This design was run with modified .lib files in place of the original ASAP7 PDK's. Gate delays, capacitances and power were changed (see the excerpt below), so these are not the results of the original ASAP7. The PDK's .lef, .gds and wire RC files are unchanged.

==> src/rtl/prescaled_mod_counter.sv <==
// prescaled_mod_counter
//   Up/down modulo counter whose count advances once every PRESCALE
//   qualified inc cycles. Counts 0..MODULUS-1 with wrap in both directions,
//   a one-cycle terminal-count pulse on each wrap and a sticky wrap flag.
//
// Ports
//   clk       sole clock, rising edge
//   clr       asynchronous reset, active low
//   sclr      synchronous clear (highest priority)
//   load      synchronous load of load_val, saturated to MODULUS-1
//   inc       count enable, advances the prescaler
//   dir       1 = up, 0 = down
//   load_val  load value
//   ovf_clr   clears sticky ovf (a wrap on the same edge wins)
//   count     current count (registered)
//   tc        terminal-count pulse (registered)
//   ovf       sticky wrap flag (registered)
module prescaled_mod_counter #(
  parameter int     WIDTH    = 30,
  parameter longint MODULUS  = 64'sd1 << 30,
  parameter int     PRESCALE = 1
) (
  input  logic             clk,
  input  logic             clr,
  input  logic             sclr,
  input  logic             inc,
  input  logic             dir,
  input  logic             load,
  input  logic [WIDTH-1:0] load_val,
  input  logic             ovf_clr,
  output logic [WIDTH-1:0] count,
  output logic             tc,
  output logic             ovf
);

  localparam int PW = $clog2(PRESCALE) + 1;

  // Constants sliced from wide intermediates so MODULUS = 2**WIDTH gives an
  // all-ones MAXV and the +1/-1 wrap lands exactly on natural overflow.
  localparam logic [63:0]      MAX64    = 64'(MODULUS - 1);
  localparam logic [WIDTH-1:0] MAXV     = MAX64[WIDTH-1:0];
  localparam logic [31:0]      PL32     = 32'(PRESCALE - 1);
  localparam logic [PW-1:0]    PRE_LAST = PL32[PW-1:0];

  generate
    if (WIDTH < 1 || WIDTH > 62 || MODULUS < 2 ||
        MODULUS > (64'sd1 << WIDTH) || PRESCALE < 1) begin : g_bad_params
      $fatal(1, "prescaled_mod_counter: illegal WIDTH/MODULUS/PRESCALE");
    end
  endgenerate

  logic [WIDTH-1:0] r_count;
  logic [PW-1:0]    r_pre;
  logic             r_tc;
  logic             r_ovf;

  logic             w_step;
  logic             w_at_end;
  logic             w_wrap;
  logic [WIDTH-1:0] w_cnt_step;
  logic [WIDTH-1:0] w_load_sat;

  always_comb begin
    // A step only happens when inc is the action that wins this edge.
    w_step     = ~sclr & ~load & inc & (r_pre == PRE_LAST);
    w_at_end   = dir ? (r_count == MAXV) : (r_count == '0);
    w_wrap     = w_step & w_at_end;
    w_cnt_step = r_count;
    if (dir) w_cnt_step = w_at_end ? '0   : r_count + WIDTH'(1);
    else     w_cnt_step = w_at_end ? MAXV : r_count - WIDTH'(1);
    w_load_sat = (load_val > MAXV) ? MAXV : load_val;
  end

  always_ff @(posedge clk or negedge clr) begin
    if (!clr) begin
      r_count <= '0;
      r_pre   <= '0;
      r_tc    <= 1'b0;
      r_ovf   <= 1'b0;
    end else begin
      r_tc <= 1'b0;
      if (sclr) begin
        r_count <= '0;
        r_pre   <= '0;
      end else if (load) begin
        r_count <= w_load_sat;
        r_pre   <= '0;
      end else if (inc) begin
        if (w_step) begin
          r_pre   <= '0;
          r_count <= w_cnt_step;
          r_tc    <= w_wrap;
        end else begin
          r_pre <= r_pre + PW'(1);
        end
      end
      // Sticky flag: a wrap beats a simultaneous clear.
      if (w_wrap)       r_ovf <= 1'b1;
      else if (ovf_clr) r_ovf <= 1'b0;
    end
  end

  assign count = r_count;
  assign tc    = r_tc;
  assign ovf   = r_ovf;

endmodule

==> config.mk <==
export PLATFORM = asap7
export DESIGN_NAME = prescaled_mod_counter
export DESIGN_NICKNAME = d
export VERILOG_FILES = /design/src/rtl/prescaled_mod_counter.sv
export SDC_FILE = /design/constraint.sdc
export NUM_CORES = 1
export LEC_CHECK = 0
export BUFFER_PORTS_ARGS = -buffer_cell BUFx2_ASAP7_75t_R
export CORE_MARGIN = 1.2
export CORE_UTILIZATION = 61
export CORNER = WC
export DETAILED_ROUTE_END_ITERATION = 16
export PLACE_DENSITY = 0.88
export SLEW_MARGIN = 40
export SYNTH_ARGS = -nofsm -noshare
export SYNTH_HDL_FRONTEND = slang
export SYNTH_SLANG_ARGS = --single-unit
export TNS_END_PERCENT = 1
export WC_NLDM_LIB_FILES = /design/modified/asap7sc7p5t_AO_RVT_SS_nldm_211120.lib /design/modified/asap7sc7p5t_INVBUF_RVT_SS_nldm_220122.lib /design/modified/asap7sc7p5t_OA_RVT_SS_nldm_211120.lib /design/modified/asap7sc7p5t_SIMPLE_RVT_SS_nldm_211120.lib /design/modified/asap7sc7p5t_SEQ_RVT_SS_nldm_220123.lib
==> constraint.sdc <==
# times in ps, capacitances in fF
create_clock -name clk -period 610 [get_ports clk]
set_input_delay 122 -clock clk [delete_from_list [all_inputs] [get_ports clk]]
set_output_delay 122 -clock clk [all_outputs]
set_load 2 [all_outputs]
==> asap7_excerpts/config.mk <==
# Some lines of asap7/config.mk
# A value set with ?= is a default, which the design's own settings replace.
export DONT_USE_CELLS          = *x1p*_ASAP7* *xp*_ASAP7*
export DONT_USE_CELLS          += SDF* ICG*
export PLACE_DENSITY ?= 0.60
export MIN_ROUTING_LAYER       ?= M2
export MIN_CLK_ROUTING_LAYER   ?= M4
export MAX_ROUTING_LAYER       ?= M7
==> asap7_excerpts/tech.lef <==
# Some lines of asap7/lef/asap7_tech_1x_201209.lef
LAYER M2
  TYPE ROUTING ;
  DIRECTION HORIZONTAL ;
  WIDTH 0.018 ;
  PITCH 0.045 0.036 ;
END M2
LAYER M3
  TYPE ROUTING ;
  DIRECTION VERTICAL ;
  PITCH 0.036 ;
  WIDTH 0.018 ;
END M3
LAYER M4
  TYPE ROUTING ;
  DIRECTION HORIZONTAL ;
  PITCH 0.048 ;
  WIDTH 0.024 ;
END M4
LAYER M5
  TYPE ROUTING ;
  DIRECTION VERTICAL ;
  PITCH 0.048 ;
  WIDTH 0.024 ;
END M5
LAYER M6
  TYPE ROUTING ;
  DIRECTION HORIZONTAL ;
  PITCH 0.064 ;
  WIDTH 0.032 ;
END M6
LAYER M7
  TYPE ROUTING ;
  DIRECTION VERTICAL ;
  PITCH 0.064 ;
  WIDTH 0.032 ;
  TYPE ROUTING ;
  DIRECTION VERTICAL ;
END M7
# Some lines of asap7/lef/asap7sc7p5t_28_R_1x_220121a.lef
SITE asap7sc7p5t
  CLASS CORE ;
  SIZE 0.054 BY 0.270 ;
END asap7sc7p5t
==> asap7_excerpts/setRC.tcl <==
# Some lines of asap7/setRC.tcl
# Resistance in kohm and capacitance in fF, per um of wire. Final timing uses extracted values instead.
set_layer_rc -layer M2 -resistance 4.62311E-02 -capacitance 1.84542E-01
set_layer_rc -layer M3 -resistance 3.63251E-02 -capacitance 1.53955E-01
set_layer_rc -layer M4 -resistance 2.03083E-02 -capacitance 1.89434E-01
set_layer_rc -layer M5 -resistance 1.93005E-02 -capacitance 1.71593E-01
set_layer_rc -layer M6 -resistance 1.18619E-02 -capacitance 1.76146E-01
set_layer_rc -layer M7 -resistance 1.25311E-02 -capacitance 1.47030E-01
set_wire_rc -signal -resistance 3.23151E-02 -capacitance 1.73323E-01
set_wire_rc -clock -resistance 5.13971E-02 -capacitance 1.44549E-01
==> asap7_excerpts/modified/cells.lib <==
/* modified .lib (not the original values) */
/* Excerpt of the modified library that the flow read. It holds, for a selection of cell families,
   the type with the most instances after synthesis of the first run. It also covers part of the
   worst setup path after synthesis of the first run. Delay tables are given for some arcs of that
   path, cut to the rows and columns near its slews and loads. Where several tables fit an arc's
   edges, the slowest sets its delay; tables that set no delay on this path are left out. The other
   tables are samples, cut to their first index points. Units and nominal conditions, the same in
   each file, are given once. Other cells, attributes and tables are omitted. */
/* /design/modified/asap7sc7p5t_AO_RVT_SS_nldm_211120.lib (modified) */
library (asap7sc7p5t_AO_RVT_SS_nldm_211120) {
  delay_model : table_lookup;
  capacitive_load_unit (1,ff);
  leakage_power_unit : "1pW";
  time_unit : "1ps";
  voltage_unit : "1V";
  nom_voltage : 0.63;
  lu_table_template (delay_template_7x7_x1) {
    variable_1 : input_net_transition;
    variable_2 : total_output_net_capacitance;
  }
  power_lut_template (power_template_7x7_x1) {
    variable_1 : input_transition_time;
    variable_2 : total_output_net_capacitance;
  }
  cell (AO21x1_ASAP7_75t_R) {
    area : 0.08748;
    leakage_power () {
      value : 2441.22;
    }
    pin (Y) {
      direction : output;
      function : "(A1 * A2) + (B)";
      max_capacitance : 46.08;
      internal_power () {
        related_pin : "B";
        when : "(!A1 * !A2)";
        rise_power (power_template_7x7_x1) {
          index_1 ("5, 10");
          index_2 ("0.72, 1.44");
          values ( \
            "0.123025, 0.127061", \
            "0.119462, 0.123654" \
          );
        }
      }
    }
    pin (A1) {
      direction : input;
      capacitance : 0.637987;
      rise_capacitance : 0.637987;
      fall_capacitance : 0.628754;
    }
    pin (A2) {
      direction : input;
      capacitance : 0.655032;
      rise_capacitance : 0.654737;
      fall_capacitance : 0.655032;
    }
    pin (B) {
      direction : input;
      capacitance : 0.656135;
      rise_capacitance : 0.651423;
      fall_capacitance : 0.656135;
    }
  }
  cell (AO32x1_ASAP7_75t_R) {
    area : 0.11664;
    pin (Y) {
      direction : output;
      function : "(A1 * A2 * A3) + (B1 * B2)";
      max_capacitance : 46.08;
      timing () {
        related_pin : "B1";
        timing_sense : positive_unate;
        timing_type : combinational;
        when : "(A1 * A2 * !A3 * B2)";
        cell_rise (delay_template_7x7_x1) {
          index_1 ("10, 20, 40");
          index_2 ("0.72, 1.44");
          values ( \
            "28.607, 33.7828", \
            "31.303, 36.3787", \
            "36.615, 41.6842" \
          );
        }
      }
    }
    pin (A1) {
      direction : input;
      capacitance : 0.579053;
      rise_capacitance : 0.575491;
      fall_capacitance : 0.579053;
    }
    pin (A2) {
      direction : input;
      capacitance : 0.474739;
      rise_capacitance : 0.474739;
      fall_capacitance : 0.471413;
    }
    pin (A3) {
      direction : input;
      capacitance : 0.534631;
      rise_capacitance : 0.534631;
      fall_capacitance : 0.529894;
    }
    pin (B1) {
      direction : input;
      capacitance : 0.515086;
      rise_capacitance : 0.515086;
      fall_capacitance : 0.514795;
    }
    pin (B2) {
      direction : input;
      capacitance : 0.462637;
      rise_capacitance : 0.462637;
      fall_capacitance : 0.457441;
    }
  }
}
/* /design/modified/asap7sc7p5t_INVBUF_RVT_SS_nldm_220122.lib (modified) */
library (asap7sc7p5t_INVBUF_RVT_SS_nldm_211120) {
  lu_table_template (delay_template_7x7_x1) {
    variable_1 : input_net_transition;
    variable_2 : total_output_net_capacitance;
  }
  cell (BUFx2_ASAP7_75t_R) {
    area : 0.0729;
    leakage_power () {
      value : 1640.73;
    }
    pin (Y) {
      direction : output;
      function : "A";
      max_capacitance : 92.16;
      timing () {
        related_pin : "A";
        timing_sense : positive_unate;
        timing_type : combinational;
        cell_rise (delay_template_7x7_x1) {
          index_1 ("5, 10");
          index_2 ("1.44, 2.88");
          values ( \
            "16.5968, 20.1993", \
            "17.8869, 21.5054" \
          );
        }
      }
    }
    pin (A) {
      direction : input;
      capacitance : 0.5065;
      rise_capacitance : 0.5065;
      fall_capacitance : 0.506375;
    }
  }
  cell (INVx1_ASAP7_75t_R) {
    area : 0.04374;
    leakage_power () {
      value : 565.726;
    }
    pin (Y) {
      direction : output;
      function : "!A";
      max_capacitance : 46.08;
      timing () {
        related_pin : "A";
        timing_sense : negative_unate;
        timing_type : combinational;
        cell_rise (delay_template_7x7_x1) {
          index_1 ("5, 10");
          index_2 ("0.72, 1.44");
          values ( \
            "8.74371, 12.8685", \
            "10.3008, 14.4541" \
          );
        }
      }
    }
    pin (A) {
      direction : input;
      capacitance : 0.711882;
      rise_capacitance : 0.711882;
      fall_capacitance : 0.711078;
    }
  }
}
/* /design/modified/asap7sc7p5t_OA_RVT_SS_nldm_211120.lib (modified) */
library (asap7sc7p5t_OA_RVT_SS_nldm_211120) {
  lu_table_template (delay_template_7x7_x1) {
    variable_1 : input_net_transition;
    variable_2 : total_output_net_capacitance;
  }
  cell (OA21x2_ASAP7_75t_R) {
    area : 0.10206;
    leakage_power () {
      value : 2096.37;
    }
    pin (Y) {
      direction : output;
      function : "(A1 * B) + (A2 * B)";
      max_capacitance : 92.16;
    }
    pin (A1) {
      direction : input;
      capacitance : 0.574566;
      rise_capacitance : 0.569331;
      fall_capacitance : 0.574566;
    }
    pin (A2) {
      direction : input;
      capacitance : 0.608075;
      rise_capacitance : 0.608075;
      fall_capacitance : 0.607202;
    }
    pin (B) {
      direction : input;
      capacitance : 0.595401;
      rise_capacitance : 0.595401;
      fall_capacitance : 0.588613;
    }
  }
  cell (OA22x2_ASAP7_75t_R) {
    area : 0.1458;
    pin (Y) {
      direction : output;
      function : "(A1 * B1) + (A1 * B2) + (A2 * B1) + (A2 * B2)";
      max_capacitance : 92.16;
      timing () {
        related_pin : "A2";
        timing_sense : positive_unate;
        timing_type : combinational;
        when : "(!A1 * B1 * !B2)";
        cell_fall (delay_template_7x7_x1) {
          index_1 ("10, 20, 40");
          index_2 ("1.44, 2.88");
          values ( \
            "33.8958, 38.7371", \
            "36.282, 41.1136", \
            "41.7296, 46.5409" \
          );
        }
      }
    }
    pin (A1) {
      direction : input;
      capacitance : 0.56617;
      rise_capacitance : 0.56155;
      fall_capacitance : 0.56617;
    }
    pin (A2) {
      direction : input;
      capacitance : 0.608898;
      rise_capacitance : 0.608824;
      fall_capacitance : 0.608898;
    }
    pin (B1) {
      direction : input;
      capacitance : 0.51604;
      rise_capacitance : 0.51604;
      fall_capacitance : 0.515602;
    }
    pin (B2) {
      direction : input;
      capacitance : 0.574941;
      rise_capacitance : 0.574941;
      fall_capacitance : 0.569118;
    }
  }
}
/* /design/modified/asap7sc7p5t_SIMPLE_RVT_SS_nldm_211120.lib (modified) */
library (asap7sc7p5t_SIMPLE_RVT_SS_nldm_211120) {
  lu_table_template (delay_template_7x7_x1) {
    variable_1 : input_net_transition;
    variable_2 : total_output_net_capacitance;
  }
  power_lut_template (power_template_7x7_x1) {
    variable_1 : input_transition_time;
    variable_2 : total_output_net_capacitance;
  }
  cell (AND4x1_ASAP7_75t_R) {
    area : 0.10206;
    leakage_power () {
      value : 1660.08;
    }
    pin (Y) {
      direction : output;
      function : "(A * B * C * D)";
      max_capacitance : 46.08;
      timing () {
        related_pin : "A";
        timing_sense : positive_unate;
        timing_type : combinational;
        cell_rise (delay_template_7x7_x1) {
          index_1 ("5, 10");
          index_2 ("0.72, 1.44, 2.88");
          values ( \
            "23.5096, 27.4183, 34.0513", \
            "24.1327, 28.0275, 34.6109" \
          );
        }
      }
      internal_power () {
        related_pin : "D";
        rise_power (power_template_7x7_x1) {
          index_1 ("5, 10, 20");
          index_2 ("0.72, 1.44");
          values ( \
            "0.087664, 0.0900903", \
            "0.0856867, 0.0878842", \
            "0.0827183, 0.0849502" \
          );
        }
      }
    }
    pin (A) {
      direction : input;
      capacitance : 0.492224;
      rise_capacitance : 0.491639;
      fall_capacitance : 0.492224;
    }
    pin (B) {
      direction : input;
      capacitance : 0.454737;
      rise_capacitance : 0.454737;
      fall_capacitance : 0.446897;
    }
    pin (C) {
      direction : input;
      capacitance : 0.451505;
      rise_capacitance : 0.451505;
      fall_capacitance : 0.442302;
    }
    pin (D) {
      direction : input;
      capacitance : 0.468568;
      rise_capacitance : 0.468568;
      fall_capacitance : 0.458174;
    }
  }
  cell (NAND2x1_ASAP7_75t_R) {
    area : 0.08748;
    leakage_power () {
      value : 938.308;
    }
    pin (Y) {
      direction : output;
      function : "(!A) + (!B)";
      max_capacitance : 46.08;
      timing () {
        related_pin : "A";
        timing_sense : negative_unate;
        timing_type : combinational;
        cell_rise (delay_template_7x7_x1) {
          index_1 ("5, 10, 20");
          index_2 ("0.72, 1.44");
          values ( \
            "12.2279, 16.1052", \
            "13.5711, 17.4817", \
            "16.461, 20.3478" \
          );
        }
      }
    }
    pin (A) {
      direction : input;
      capacitance : 1.07288;
      rise_capacitance : 1.07288;
      fall_capacitance : 1.03521;
    }
    pin (B) {
      direction : input;
      capacitance : 1.07236;
      rise_capacitance : 1.07225;
      fall_capacitance : 1.07236;
    }
  }
  cell (NOR2x1_ASAP7_75t_R) {
    area : 0.08748;
    leakage_power () {
      value : 2015.27;
    }
    pin (Y) {
      direction : output;
      function : "(!A * !B)";
      max_capacitance : 46.08;
      timing () {
        related_pin : "A";
        timing_sense : negative_unate;
        timing_type : combinational;
        cell_rise (delay_template_7x7_x1) {
          index_1 ("5, 10, 20");
          index_2 ("0.72, 1.44");
          values ( \
            "13.5264, 18.037", \
            "15.1095, 19.6536", \
            "17.8501, 22.4281" \
          );
        }
      }
    }
    pin (A) {
      direction : input;
      capacitance : 1.25987;
      rise_capacitance : 1.22354;
      fall_capacitance : 1.25987;
    }
    pin (B) {
      direction : input;
      capacitance : 1.28058;
      rise_capacitance : 1.28058;
      fall_capacitance : 1.27827;
    }
  }
  cell (OR4x1_ASAP7_75t_R) {
    area : 0.10206;
    leakage_power () {
      value : 1270.53;
    }
    pin (Y) {
      direction : output;
      function : "(A) + (B) + (C) + (D)";
      max_capacitance : 46.08;
      timing () {
        related_pin : "B";
        timing_sense : positive_unate;
        timing_type : combinational;
        cell_fall (delay_template_7x7_x1) {
          index_1 ("5, 10, 20, 40, 80");
          index_2 ("1.44, 2.88, 5.76");
          values ( \
            "42.5257, 49.7007, 61.5703", \
            "43.1528, 50.3169, 62.1899", \
            "44.4249, 51.5878, 63.457", \
            "47.2565, 54.4366, 66.3215", \
            "52.9066, 60.1623, 72.0629" \
          );
        }
      }
      timing () {
        related_pin : "C";
        timing_sense : positive_unate;
        timing_type : combinational;
        cell_fall (delay_template_7x7_x1) {
          index_1 ("40, 80");
          index_2 ("2.88, 5.76, 11.52");
          values ( \
            "55.7849, 67.6457, 88.6456", \
            "60.4481, 72.398, 93.441" \
          );
        }
      }
    }
    pin (A) {
      direction : input;
      capacitance : 0.559528;
      rise_capacitance : 0.559528;
      fall_capacitance : 0.556682;
    }
    pin (B) {
      direction : input;
      capacitance : 0.514979;
      rise_capacitance : 0.508516;
      fall_capacitance : 0.514979;
    }
    pin (C) {
      direction : input;
      capacitance : 0.510912;
      rise_capacitance : 0.502926;
      fall_capacitance : 0.510912;
    }
    pin (D) {
      direction : input;
      capacitance : 0.530195;
      rise_capacitance : 0.520444;
      fall_capacitance : 0.530195;
    }
  }
  cell (TIEHIx1_ASAP7_75t_R) {
    area : 0.04374;
    leakage_power () {
      value : 1.27523;
    }
    pin (H) {
      direction : output;
      function : "1";
    }
  }
  cell (XNOR2x1_ASAP7_75t_R) {
    area : 0.17496;
    pin (Y) {
      direction : output;
      function : "(A * B) + (!A * !B)";
      max_capacitance : 46.08;
      timing () {
        related_pin : "B";
        timing_sense : negative_unate;
        timing_type : combinational;
        when : "!A";
        cell_rise (delay_template_7x7_x1) {
          index_1 ("10, 20, 40, 80");
          index_2 ("0.72, 1.44, 2.88");
          values ( \
            "8.67499, 11.2258, 16.2457", \
            "10.0514, 12.6024, 17.6206", \
            "12.2478, 15.1882, 20.3299", \
            "15.2019, 18.8132, 25.0662" \
          );
        }
      }
    }
    pin (A) {
      direction : input;
      capacitance : 1.60206;
      rise_capacitance : 1.58832;
      fall_capacitance : 1.60206;
    }
    pin (B) {
      direction : input;
      capacitance : 1.61221;
      rise_capacitance : 1.60558;
      fall_capacitance : 1.61221;
    }
  }
  cell (XNOR2x2_ASAP7_75t_R) {
    area : 0.16038;
    leakage_power () {
      value : 4001.55;
    }
    pin (Y) {
      direction : output;
      function : "(A * B) + (!A * !B)";
      max_capacitance : 92.16;
    }
    pin (A) {
      direction : input;
      capacitance : 1.03752;
      rise_capacitance : 1.03658;
      fall_capacitance : 1.03752;
    }
    pin (B) {
      direction : input;
      capacitance : 0.98761;
      rise_capacitance : 0.98761;
      fall_capacitance : 0.889695;
    }
  }
}
/* /design/modified/asap7sc7p5t_SEQ_RVT_SS_nldm_220123.lib (modified) */
library (asap7sc7p5t_SEQ_RVT_SS_nldm_220123) {
  lu_table_template (delay_template_7x7) {
    variable_1 : input_net_transition;
    variable_2 : total_output_net_capacitance;
  }
  power_lut_template (passive_power_template_7x1) {
    variable_1 : input_transition_time;
  }
  cell (DFFASRHQNx1_ASAP7_75t_R) {
    area : 0.37908;
    leakage_power () {
      value : 4605.05;
    }
    pin (QN) {
      direction : output;
      function : "IQN";
      max_capacitance : 46.08;
      timing () {
        related_pin : "CLK";
        timing_sense : non_unate;
        timing_type : rising_edge;
        cell_fall (delay_template_7x7) {
          index_1 ("5, 10");
          index_2 ("2.88, 5.76");
          values ( \
            "84.1541, 100.8", \
            "85.6575, 102.292" \
          );
        }
      }
    }
    pin (CLK) {
      direction : input;
      capacitance : 0.442662;
      rise_capacitance : 0.442662;
      fall_capacitance : 0.442064;
      internal_power () {
        when : "(!D * !RESETN * !SETN * !QN)";
        rise_power (passive_power_template_7x1) {
          index_1 ("5, 10");
          values ( \
            "0.339629, 0.337114" \
          );
        }
      }
    }
    pin (D) {
      direction : input;
      capacitance : 0.538367;
      rise_capacitance : 0.538367;
      fall_capacitance : 0.532127;
    }
    pin (RESETN) {
      direction : input;
      capacitance : 0.718106;
      rise_capacitance : 0.718106;
      fall_capacitance : 0.715087;
    }
    pin (SETN) {
      direction : input;
      capacitance : 1.04694;
      rise_capacitance : 1.04694;
      fall_capacitance : 1.04642;
    }
    ff (IQN,IQNN) {
      clear : "!SETN";
      clocked_on : "CLK";
      next_state : "!D";
      preset : "!RESETN";
    }
  }
}
(results with the modified .lib)
# --- Yosys cells after proc, flatten, opt, wreduce, memory -nomap -nowiden ---
# Cells that the tools add are included.
word_totals:
  wordCells: 38
  output_inout_bits: 32
  regBits: 33
classes:
  addsub: 3
  reduce_logical: 5
  eq_ne: 1
  bitwise_logic: 7
  n_mux: 18
op_table:
  columns: ["op", "count"]
  rows:
  - ["two-way mux 30 bit", 7]
  - ["adder 30 x 1 -> 30 bit, second input constant", 1]
  - ["== test 30 bit, second input constant", 1]
  - ["zero test 30 bit", 1]
  - ["subtractor 30 x 1 -> 30 bit, second input constant", 1]
  - ["two-way mux 1 bit", 11]
  - ["nonzero test 3 bit", 2]
  - ["AND 1 bit", 4]
  - ["NOT 1 bit", 3]
  - ["AND reduction 2 bit", 1]
  - ["nonzero test 2 bit", 1]
  - ["adder 1 bit, second input constant", 1]

# --- Depth between registers and ports, before layout ---
# Gate-level depths: netlist of the first run.
depth:
  ltp_word: 9
  depth_mapped: 8
  mapped_depth_nobuf: 6

# --- Least setup slack after synthesis of the first run ---
# No wires, ideal clock.
synth_timing:
  kind: "register -> register"
  start: "register r_count[1], in the netlist count[1]"
  end: "register r_count[26], in the netlist count[26]"
  path_slack_ps: 244.9
  arrival_ps: 336.6
  t_required_ps: 581.6
  path_buffers: 0
  path_stages_with_launch: 7
  cell_sequence: "DFFASRHQNx1 OR4x1 OR4x1 OA22x2 OR4x1 XNOR2x1 AO32x1"
synth_via:
  elab_chain_len: 8
  elab_cells_between_ends: 12
synth_lines:
  columns: ["item", "line", "rtl"]
  rows:
  - ["start, declared", "52", "logic [WIDTH-1:0] r_count;"]
  - ["start signal, assigned", "86", "r_count <= w_load_sat;"]
  - ["start signal, assigned", "91", "r_count <= w_cnt_step;"]
  - ["parallel branches: the longest is 3 deep, another holds subtractor 30 x 1 -> 30 bit", null, null]
  - ["two-way mux 30 bit (*)", "69", "if (dir) w_cnt_step = w_at_end ? '0 : r_count + WIDTH'(1);"]
  - ["two-way mux 30 bit (*)", "89", "if (w_step) begin"]
  - ["two-way mux 30 bit (*)", "88", "end else if (inc) begin"]
  - ["two-way mux 30 bit (*)", "85", "end else if (load) begin"]
  - ["two-way mux 30 bit (*)", "82", "if (sclr) begin"]
# Mark *: on every way between the ends. The select of a mux whose other input is x is not followed.
# A chain may end at the register's enable or synchronous reset.

# --- Worst setup path in the final report of the first run ---
layout_timing:
  start: "input port dir"
  end: "register r_count[26], in the netlist count[26]"
layout_via:
  elab_chain_len: 7
  elab_cells_between_ends: 8
layout_lines:
  columns: ["item", "line", "rtl"]
  rows:
  - ["start, declared", "27", "input logic dir,"]
  - ["two-way mux 1 bit", "66", "w_at_end = dir ? (r_count == MAXV) : (r_count == '0);"]
  - ["two-way mux 30 bit (on tied branches)", "70, 69", null]
  - ["two-way mux 30 bit (*)", "69", null]
  - ["two-way mux 30 bit (*)", "89", null]
  - ["two-way mux 30 bit (*)", "88", null]
  - ["two-way mux 30 bit (*)", "85", null]
  - ["two-way mux 30 bit (*)", "82", null]
# Every way passes the cells marked *; elsewhere a longest branch is shown, timed or not. The select of a mux whose other input is x is not followed.

# --- Cells and area after synthesis of the first run, for the excerpt's cell types ---
synth_cell_usage:
  columns: ["lib_cell", "count", "area_um2"]
  rows:
  - ["INVx1", 41, 1.793]
  - ["AO21x1", 35, 3.062]
  - ["DFFASRHQNx1", 33, 12.510]
  - ["BUFx2", 26, 1.895]
  - ["AND4x1", 25, 2.552]
  - ["AO32x1", 18, 2.100]
  - ["OA21x2", 15, 1.531]
  - ["OR4x1", 14, 1.429]
  - ["NAND2x1", 14, 1.225]
  - ["NOR2x1", 12, 1.050]
  - ["XNOR2x2", 6, 0.962]
  - ["XNOR2x1", 1, 0.175]
  - ["OA22x2", 1, 0.146]
  - ["TIEHIx1", 1, 0.044]
  - ["other types (21)", 119, 13.530]
  - ["total", 361, 44.002]

# --- Slew, load and delay along the worst setup path after synthesis of the first run ---
# No wires, ideal clock.
synth_path_start:
  kind: "register -> register"
  launch_clk_at_ps: 0.0
synth_path_arcs:
  columns: ["lib_cell", "pins", "edges", "input_transition_ps", "output_load_fF", "arc_delay_ps"]
  rows:
  - ["DFFASRHQNx1", "CLK->QN", "rise->fall", 0.0, 4.30, 90.9]
  - ["OR4x1", "B->Y", "fall->fall", 59.4, 4.39, 63.4]
  - ["OR4x1", "C->Y", "fall->fall", 41.7, 3.43, 58.3]
  - ["OA22x2", "A2->Y", "fall->fall", 35.2, 1.57, 40.9]
  - ["OR4x1", "B->Y", "fall->fall", 16.9, 1.61, 44.9]
  - ["XNOR2x1", "B->Y", "fall->rise", 22.5, 0.52, 9.6]
  - ["AO32x1", "B1->Y", "rise->rise", 15.3, 0.54, 28.8]
synth_capture:
  arrival_ps: 336.6
  t_required_ps: 581.6
  path_slack_ps: 244.9

(results with the modified .lib)
==> flow_summary_export.csv, run 1 <==
group,metric,value,unit
yosys,ys.flop_type,"DFFASRHQNx1",
power,peakVddDrop,0.0008328,V
global_route,grt_util_all_layers,0.1145,
sta,fin_crit,444.8,ps
setup_path,cp_cell_sequence,"BUFx2, INVx1, OR4x1, OA22x2, OR4x1, XNOR2x1, AO32x1",
setup_path,cp_common_cell,"OR4x1",
clock_tree,cts_root_buf,"BUFx2",
run_status,status,"completed",
yosys,ys_types,35,
final_layout,syn2layout_area_growth,15.08,%
clock_tree,hold_buffers,0,
yosys,synth.area.top_cells,"DFFASRHQNx1 28%, AO21x1 7.0%, AND4x1 5.8%, AO32x1 4.8%, BUFx2 4.3%",
clock_tree,postCtsSetupRepairBufs,0,
sta,finalHoldViolations,0,
route,vias,4210,
setup_path,cp.buffers_inverters,2,
sta,clock_skew,4.986,ps
route,drt_iter0_markers,165,
sta,max_slew_margin,0.4254,
clock_tree,clock-sinks,33,
setup_path,critPathKind,"in -> reg",
setup_path,cp_top_family,"buffers and inverters",
final_layout,final_cell_mix,"78 x BUFx2, 41 x INVx1, 35 x AO21x1",
floorplanning,fp-row-count,30,
yosys,ys_ff_latch,33,
run,max-cap-violations,0,
route,route.detailed.drc,0,
yosys,synth_warnings,1,
sta,rsz0062_at_grt,"no",
sta,tns,0,ps
global_route,grt_pass1_vias,3757,
clock_tree,clockBufferDepth,2,
clock_tree,cts.repair.resized,0,
placed_design,gp_congestion,0.6515,
route,dr.pass1.iters,4,
placed_design,place_area,50.01,µm²
worst_hold_path,min_from,"r_pre",
worst_hold_path,hold_depth,2,
route,routed_wl,1152,µm
route,antenna_left,0,
floorplanning,start_util,0.6449,
setup_path,r2r_cells,6,
global_route,grt_pass1_wl,1808,µm
floorplanning,die_x,10.89,µm
global_route,grt.overflow.total,0,
final_layout,finish.instance_area,50.64,µm²
yosys,synthAdderAreaFrac,0,
clock_tree,insertion_delay,53,ps
floorplanning,die_area,118.7,µm²
clock_tree,numCtsBuffers,5,
setup_path,max_stage_delay,93,ps
floorplanning,core_area,68.23,µm²
placed_design,dp_hpwl,845.9,µm
setup_path,rr_startpoint,"count[16]",
setup_path,cp.depth,7,
placed_design,port_buffers,68,
yosys,syn_avg_cell_area,0.1219,µm²
yosys,ys_seq_area_frac,0.2843,
yosys,synthArstFlopShare,1.000,
sta,clock.fmax,2.248,GHz
yosys,synthSimpleGateAreaFrac,0.3022,
final_layout,layout.nets,479,
final_layout,n_antenna_cell,0,
sta,drv_slew,0,
sta,setup_viol,0,
setup_path,crit_arrival,473,ps
worst_hold_path,worstHoldPathType,"reg -> reg",
final_layout,final_common_cell,"BUFx2",
yosys,synthXorXnorAreaFrac,0.02584,
sta,fin_crit_sh,0.7293,
clock_tree,cts_tree,"built",
setup_path,required,638,ps
setup_path,rrSetupSlack,199,ps
route,wl_per_cell,2.290,µm
power,p_leak,560.7,nW
setup_path,endpoint_kind,"flip-flop",
yosys,synth_cells,361,
floorplanning,die_height,10.89,µm
route,avgViaCountPerCell,8.370,
yosys,synth_compound_area_frac,0.2916,
power,power_density,3270,mW/mm²
sta,worstMarginPinSlew,183.9,ps
setup_path,crit_slowest_cell,"INVx1",
yosys,synth_top_area_cell,"DFFASRHQNx1",
worst_hold_path,hold_end,"r_pre",
clock_tree,clk_pin_slew,36,ps
final_layout,layout-drive-gt1-share,0.3025,
yosys,synth_comb_area_leader,"simple AND/OR/NAND/NOR gates",
yosys,synth.top_cell.area_share,0.2843,
floorplanning,pin_count,69,
clock_tree,htreeDepth,2,
setup_path,path_max_fanout,23,
global_route,grt_max_degree,34,
setup_path,r2r_end,"count[28]",
yosys,synthesis.area,44.00,µm²
setup_path,start_kind,"primary input",
## final cells by class
cell class                 count  area [µm²]
tap                           60       1.750
clock buffer                   7      0.5540
clock inverter                 1     0.07290
multi-input combinational    256       27.26
timing repair buffer          72       5.249
sequential                    33       12.51
fill                         400       17.60
tie                           33       1.443
inverter                      41       1.793
## logic make-up after synthesis
group	Yosys count
buffers and inverters	71
and+or+nand+nor	137
xor gates and xnor gates	7
AOI/OAI and AO/OA	112
DFF	33
other	1
## how the worst max path moves through the flow
stage             start         to
3_3_place_gp        dir  count[26]
5_1_grt             dir  count[26]
6_report            dir  count[26]
2_1_floorplan  count[1]  count[26]
3_5_place_dp        dir  count[26]
4_1_cts             dir  count[26]
## per-layer routing
metal	wire length (µm)	vias to the layer above	GRT usage
M1	-	1478	-
M2	338	2187	0.2426
M3	575	483	0.2382
M4	191	60	0.03823
M5	46	2	0.03474
M6	0	0	0
M7	0	-	0
## metrics by stage
| step | setup WS [ps] | power (mW) | hold slack (ps) | instances | util |
|---|---|---|---|---|---|
| 4_1_cts | 174.8 | 0.1646 | 81.31 | 503 | 0.7421 |
| 5_1_grt | 163.0 | 0.1693 | 85.01 | 503 | 0.7421 |
| 6_report | 165.2 | 0.1656 | 80.25 | 503 | 0.7421 |
| 3_5_place_dp | 119.3 | 0.1327 | 81.84 | 495 | 0.7329 |
| 3_3_place_gp | 124.3 | 0.1320 | 80.83 | 495 | 0.7329 |
| 2_1_floorplan | 244.9 | 0.1203 | 78.35 | 393 | - |
## power breakdown
part | total [mW] | switching, mW | leakage [nW] | internal, mW
sequential | 0.0707 | 0.00922 | 77.6 | 0.0614
clock | 0.0334 | 0.0186 | 7.41 | 0.0148
combinational | 0.0615 | 0.0291 | 476 | 0.0320
## worst min-delay path, delay by kind of cell (launching register included)
family	cells	cell delay, ps
flip-flops	1	76
AND/OR/NAND/NOR	1	20
buffers and inverters	1	8
## synthesized netlist by cell type, drive strengths merged (10+ instances only)
cell type,count
BUF,30
DFFASRHQN,33
OR3,13
OA21,15
AND4,25
OR4,14
AND2,15
AND3,20
AO21,35
NOR2,12
AO32,18
NAND2,14
INV,41
AOI211,10
## flip-flops by register name (all words and copies together) (netlist names)
name	flops
count	30
ovf	1
r_pre	1
tc	1
No activity file was read; power rests on OpenSTA's default activity.
==> run 2, diff against run 1 <==
--- a/config.mk
+++ b/config.mk
@@ -7,10 +7,10 @@
 export LEC_CHECK = 0
 export BUFFER_PORTS_ARGS = -buffer_cell BUFx2_ASAP7_75t_R
 export CORE_MARGIN = 1.2
-export CORE_UTILIZATION = 61
+export CORE_UTILIZATION = 57
 export CORNER = WC
 export DETAILED_ROUTE_END_ITERATION = 16
-export PLACE_DENSITY = 0.88
+export PLACE_DENSITY = 0.83
 export SLEW_MARGIN = 40
 export SYNTH_ARGS = -nofsm -noshare
 export SYNTH_HDL_FRONTEND = slang
==> constraint.sdc (replaced) <==
# times in ps, capacitances in fF
create_clock -name clk -period 420 [get_ports clk]
set_input_delay 84 -clock clk [delete_from_list [all_inputs] [get_ports clk]]
set_output_delay 84 -clock clk [all_outputs]
set_load 2 [all_outputs]
(results with the modified .lib)
==> run 2 against run 1 <==
  * Power up 48%
  * Critical path depth decreased by 1
  * Clock power rose by 43%
  * Via count rose by 0.14%
  * Wire length increased by 4.0%
  * Combinational power up 64%
  * Largest cell class unchanged
==> flow_summary_export.csv, run 2 (same netlist as run 1, synthesis figures left out) <==
group,metric,value,unit
run_status,status,"completed",
placed_design,dp_cells,520,
sta,fin_crit,378.0,ps
floorplanning,core_area,72.77,µm²
setup_path,start_kind,"flip-flop",
route,wl_m3,610,µm
setup_path,endpoint_kind,"flip-flop",
setup_path,crit_arrival,406,ps
setup_path,cp_common_cell,"OR4x1",
power,peakVddDrop,0.001458,V
global_route,use_m2,0.2392,
clock_tree,clockBufferDepth,2,
clock_tree,hold_buffers,0,
sta,drv_slew,0,
setup_path,cp_cell_sequence,"OR4x1, OR4x1, NOR2x1, AO22x1, AO32x1, AO21x1",
sta,finalHoldViolations,0,
final_layout,largest_register_ffs,30,
clock_tree,postCtsSetupRepairBufs,0,
floorplanning,die_x,11.19,µm
floorplanning,fp-row-count,31,
setup_path,max_stage_delay,94,ps
clock_tree,clock-sinks,33,
power,p_leak,582.7,nW
final_layout,seq_area,12.51,µm²
power,power_density,4691,mW/mm²
clock_tree,cts_tree,"built",
global_route,grt_pass1_wl,1876,µm
sta,max_slew_margin,0.4788,
final_layout,syn2layout_area_growth,19.02,%
route,routed_wl,1198,µm
floorplanning,pin_count,69,
final_layout,layout-drive-gt1-share,0.3369,
route,antenna_left,0,
route,dr.pass1.iters,4,
final_layout,final_common_cell,"BUFx2",
setup_path,required,448,ps
sta,rsz0062_at_grt,"no",
final_layout,nFillCells,456,
setup_path,critPathKind,"reg -> reg",
worst_hold_path,worstHoldPathType,"in -> reg",
clock_tree,cts.repair.resized,0,
sta,hold_ws,49.64,ps
floorplanning,die_height,11.19,µm
final_layout,multi_input_comb_area,27.26,µm²
sta,worstMarginPinSlew,166.8,ps
route,wl_m2,361,µm
clock_tree,numCtsBuffers,5,
global_route,grt_util_all_layers,0.1164,
sta,clock.fmax,2.646,GHz
route,drt_iter0_markers,130,
route,wl_m4,176,µm
global_route,grt_max_degree,34,
final_layout,layout.nets,502,
final_layout,fin_cells,528,
placed_design,gp_congestion,0.6518,
placed_design,port_buffers,68,
placed_design,dp_hpwl,920.3,µm
run,max-cap-violations,0,
route,vias,4216,
global_route,grt.overflow.total,0,
floorplanning,start_util,0.6047,
sta,clock_skew,5.235,ps
setup_path,path_max_fanout,5,
route,avgViaCountPerCell,7.985,
final_layout,n_antenna_cell,0,
clock_tree,cts_root_buf,"BUFx2",
sta,tns,0,ps
route,wl_per_cell,2.269,µm
global_route,m3_usage,0.2558,
power,total_power,0.2457,mW
setup_path,crit_slowest_cell,"DFFASRHQNx1",
floorplanning,die_area,125.1,µm²
sta,fin_crit_sh,0.9000,
sta,setup_viol,0,
route,route.detailed.drc,0,
clock_tree,htreeDepth,2,
global_route,grt_busiest_layer,"M3",
clock_tree,clk_pin_slew,35,ps
global_route,grt_pass1_vias,3903,
clock_tree,insertion_delay,52,ps
global_route,grtUsagem4,0.03165,
final_layout,final_cell_mix,"101 x BUFx2, 41 x INVx1, 35 x AO21x1",
run 2: cell count changes in the layout (fill, tap and decap cells not counted):
cell and delta:
BUFx2 +23
run 2: routing by layer:
layer,vias to the layer above,share of wire
M2,2200,0.30
M4,60,0.15
M3,433,0.51
M5,0,0.041
M7,-,0
M6,0,0
M1,1523,-
run 2: cell type report:
class / count / area share
Tap cell: 62 / 0.03452
Multi-Input combinational cell: 256 / 0.5206
Inverter: 41 / 0.03424
Timing Repair Buffer: 95 / 0.1322
Sequential cell: 33 / 0.2389
Clock buffer: 7 / 0.01058
Tie cell: 33 / 0.02756
Clock inverter: 1 / 0.001392
run 2: metrics by stage:
step                utilization  instance area (µm²)  setup WS [ps]
CTS                      0.7197                52.37          47.14
finish                   0.7197                52.37          42.01
floorplan                     -                45.40          54.91
global placement         0.7111                51.74          54.88
global route             0.7197                52.37          37.41
detailed placement       0.7111                51.74          50.11
run 2: final timing paths:
check / start / end / slack (ps) / cells after the start
worst max register to register: count[3] / count[18] / 42 / 6
min in group asynchronous: clr / ovf / 51 / 1
max in group asynchronous: clr / count[15] / 322 / 1
worst max-delay path: count[3] / count[18] / 42 / 6
worst min-delay path: inc / r_pre / 50 / 3
worst min register to register: r_pre / r_pre / 84 / 2
run 2: critical path: cells and delay by family (launching register included):
kind               cells  cell delay (ps)
AOI/OAI and AO/OA      3               98
and+or+nand+nor        3              160
DFF                    1               94
run 2: power breakdown:
group | internal [mW] | leakage [nW] | switching (mW)
Clock | 0.0216 | 7.41 | 0.0263
Combinational | 0.0510 | 498 | 0.0499
Sequential | 0.0891 | 77.6 | 0.00714
==> run 3, diff against run 2 <==
--- a/config.mk
+++ b/config.mk
@@ -10,6 +10,7 @@
 export CORE_UTILIZATION = 57
 export CORNER = WC
 export DETAILED_ROUTE_END_ITERATION = 16
+export MAX_ROUTING_LAYER = M5
 export PLACE_DENSITY = 0.83
 export SLEW_MARGIN = 40
 export SYNTH_ARGS = -nofsm -noshare
(results with the modified .lib)
==> run 3 against run 2 <==
  * Maximum frequency rose by 0.59%
  * Worst hold slack worse by 1.4 ps
  * Critical path depth did not move
  * Via count up 2.9%
  * Sequential cell count unchanged
  * Critical endpoint unchanged
  * Largest cell class unchanged
  * Largest power group unchanged
  * Highest routed layer unchanged
==> flow_summary_export.csv, run 3 (same netlist as run 1, synthesis figures left out) <==
group,metric,value,unit
run_status,status,"completed",
route,avgViaCountPerCell,8.214,
placed_design,dp_hpwl,920.2,µm
setup_path,rr_startpoint,"count[3]",
placed_design,place_area,51.74,µm²
clock_tree,htreeDepth,2,
clock_tree,clockBufferDepth,2,
sta,tns,0,ps
clock_tree,cts.repair.resized,0,
floorplanning,start_util,0.6047,
power,power_density,4732,mW/mm²
setup_path,crit_arrival,404,ps
sta,max_slew_margin,0.4950,
final_layout,layout-drive-gt1-share,0.3369,
clock_tree,postCtsSetupRepairBufs,0,
floorplanning,die_x,11.19,µm
power,peakVddDrop,0.001296,V
final_layout,finish.instance_area,52.40,µm²
sta,clock_skew,5.711,ps
clock_tree,clock-sinks,33,
final_layout,n_antenna_cell,0,
global_route,grt_util_all_layers,0.1531,
placed_design,dp_cells,520,
final_layout,layout.nets,502,
setup_path,r2r_cells,6,
route,antenna_left,0,
worst_hold_path,worstHoldPathType,"in -> reg",
setup_path,endpoint_kind,"flip-flop",
setup_path,critPathKind,"reg -> reg",
final_layout,fin_cells,528,
sta,fin_crit_sh,0.8947,
global_route,grt_pass1_vias,3939,
clock_tree,insertion_delay,53,ps
sta,finalHoldViolations,0,
global_route,grt.overflow.total,0,
sta,fin_crit,375.8,ps
setup_path,r2r_end,"count[18]",
clock_tree,cts_root_buf,"BUFx2",
worst_hold_path,hold_end,"r_pre",
sta,setup_viol,0,
final_layout,final_common_cell,"BUFx2",
floorplanning,pin_count,69,
sta,hold_ws,48.28,ps
floorplanning,die_height,11.19,µm
sta,drv_slew,0,
power,p_leak,583.2,nW
sta,worstMarginPinSlew,161.6,ps
sta,rsz0062_at_grt,"no",
route,wl_per_cell,2.313,µm
floorplanning,die_area,125.1,µm²
route,route.detailed.drc,0,
final_layout,final_cell_mix,"100 x BUFx2, 41 x INVx1, 35 x AO21x1",
setup_path,rrSetupSlack,44,ps
final_layout,syn2layout_area_growth,19.09,%
run,max-cap-violations,0,
floorplanning,fp-row-count,31,
setup_path,start_kind,"flip-flop",
setup_path,required,448,ps
final_layout,largest_register_ffs,30,
global_route,grt_max_degree,34,
placed_design,port_buffers,68,
clock_tree,numCtsBuffers,5,
worst_hold_path,hold_depth,3,
final_layout,utilization,0.7201,
global_route,grt_pass1_wl,1907,µm
clock_tree,hold_buffers,0,
clock_tree,clk_pin_slew,37,ps
setup_path,path_max_fanout,5,
route,vias,4337,
worst_hold_path,min_from,"inc",
floorplanning,core_area,72.77,µm²
clock_tree,cts_tree,"built",
placed_design,gp_congestion,0.7550,
route,drt_iter0_markers,167,
sta,clock.fmax,2.661,GHz
route,dr.pass1.iters,6,
route,routed_wl,1221,µm
run 3: changes by cell type in the layout (fill, tap and decap cells not counted):
| cell | change |
|---|---|
| BUFx2 | -1 |
| INVx3 | -1 |
| BUFx4f | +1 |
| INVx2 | +1 |
run 3: critical path, stage by stage (launching register included):
cell         delay (ps)
DFFASRHQNx1          95
OR4x1                66
OR4x1                63
NOR2x1               29
AO22x1               41
AO32x1               32
AO21x1               24
run 3: layout make-up:
class	instances	area [µm²]
clock buffers	7	0.5978
clock inverters	1	0.05832
fillers	441	20.37
inverters	41	1.793
multi-input cells	256	27.26
flip-flops and latches	33	12.51
well taps	62	1.808
tie cells	33	1.443
repair buffers	95	6.926
run 3: stage by stage:
step / setup slack (ps) / total power [mW]
floorplan: 54.91 / 0.1745
global placement: 54.78 / 0.1975
detailed placement: 50.56 / 0.1985
CTS: 47.51 / 0.2462
global route: 38.55 / 0.2537
finish: 44.22 / 0.2480
run 3: layer usage:
| layer | GRT usage | vias to the layer above | routed length [µm] | part of all wire |
|---|---|---|---|---|
| M6 | - | 0 | 0 | 0 |
| M3 | 0.2605 | 469 | 631 | 0.52 |
| M5 | 0.03276 | 0 | 51 | 0.042 |
| M2 | 0.2521 | 2276 | 385 | 0.32 |
| M1 | - | 1523 | - | - |
| M4 | 0.02099 | 69 | 152 | 0.12 |
| M7 | - | - | 0 | 0 |
run 3: worst max path at each step:
stage	from	depth (start not counted)	to	slack, ps
finish	count[3]	6	count[18]	44
global route	count[3]	6	count[18]	39
CTS	count[3]	6	count[18]	48
detailed placement	count[3]	6	count[26]	51
global placement	count[3]	6	count[26]	55
floorplan	count[1]	6	count[26]	55
run 3: power by group:
part           leakage [nW]  internal (mW)  switching (mW)
sequential             77.6         0.0891         0.00720
combinational           498         0.0510          0.0501
clock                  7.95         0.0234          0.0265
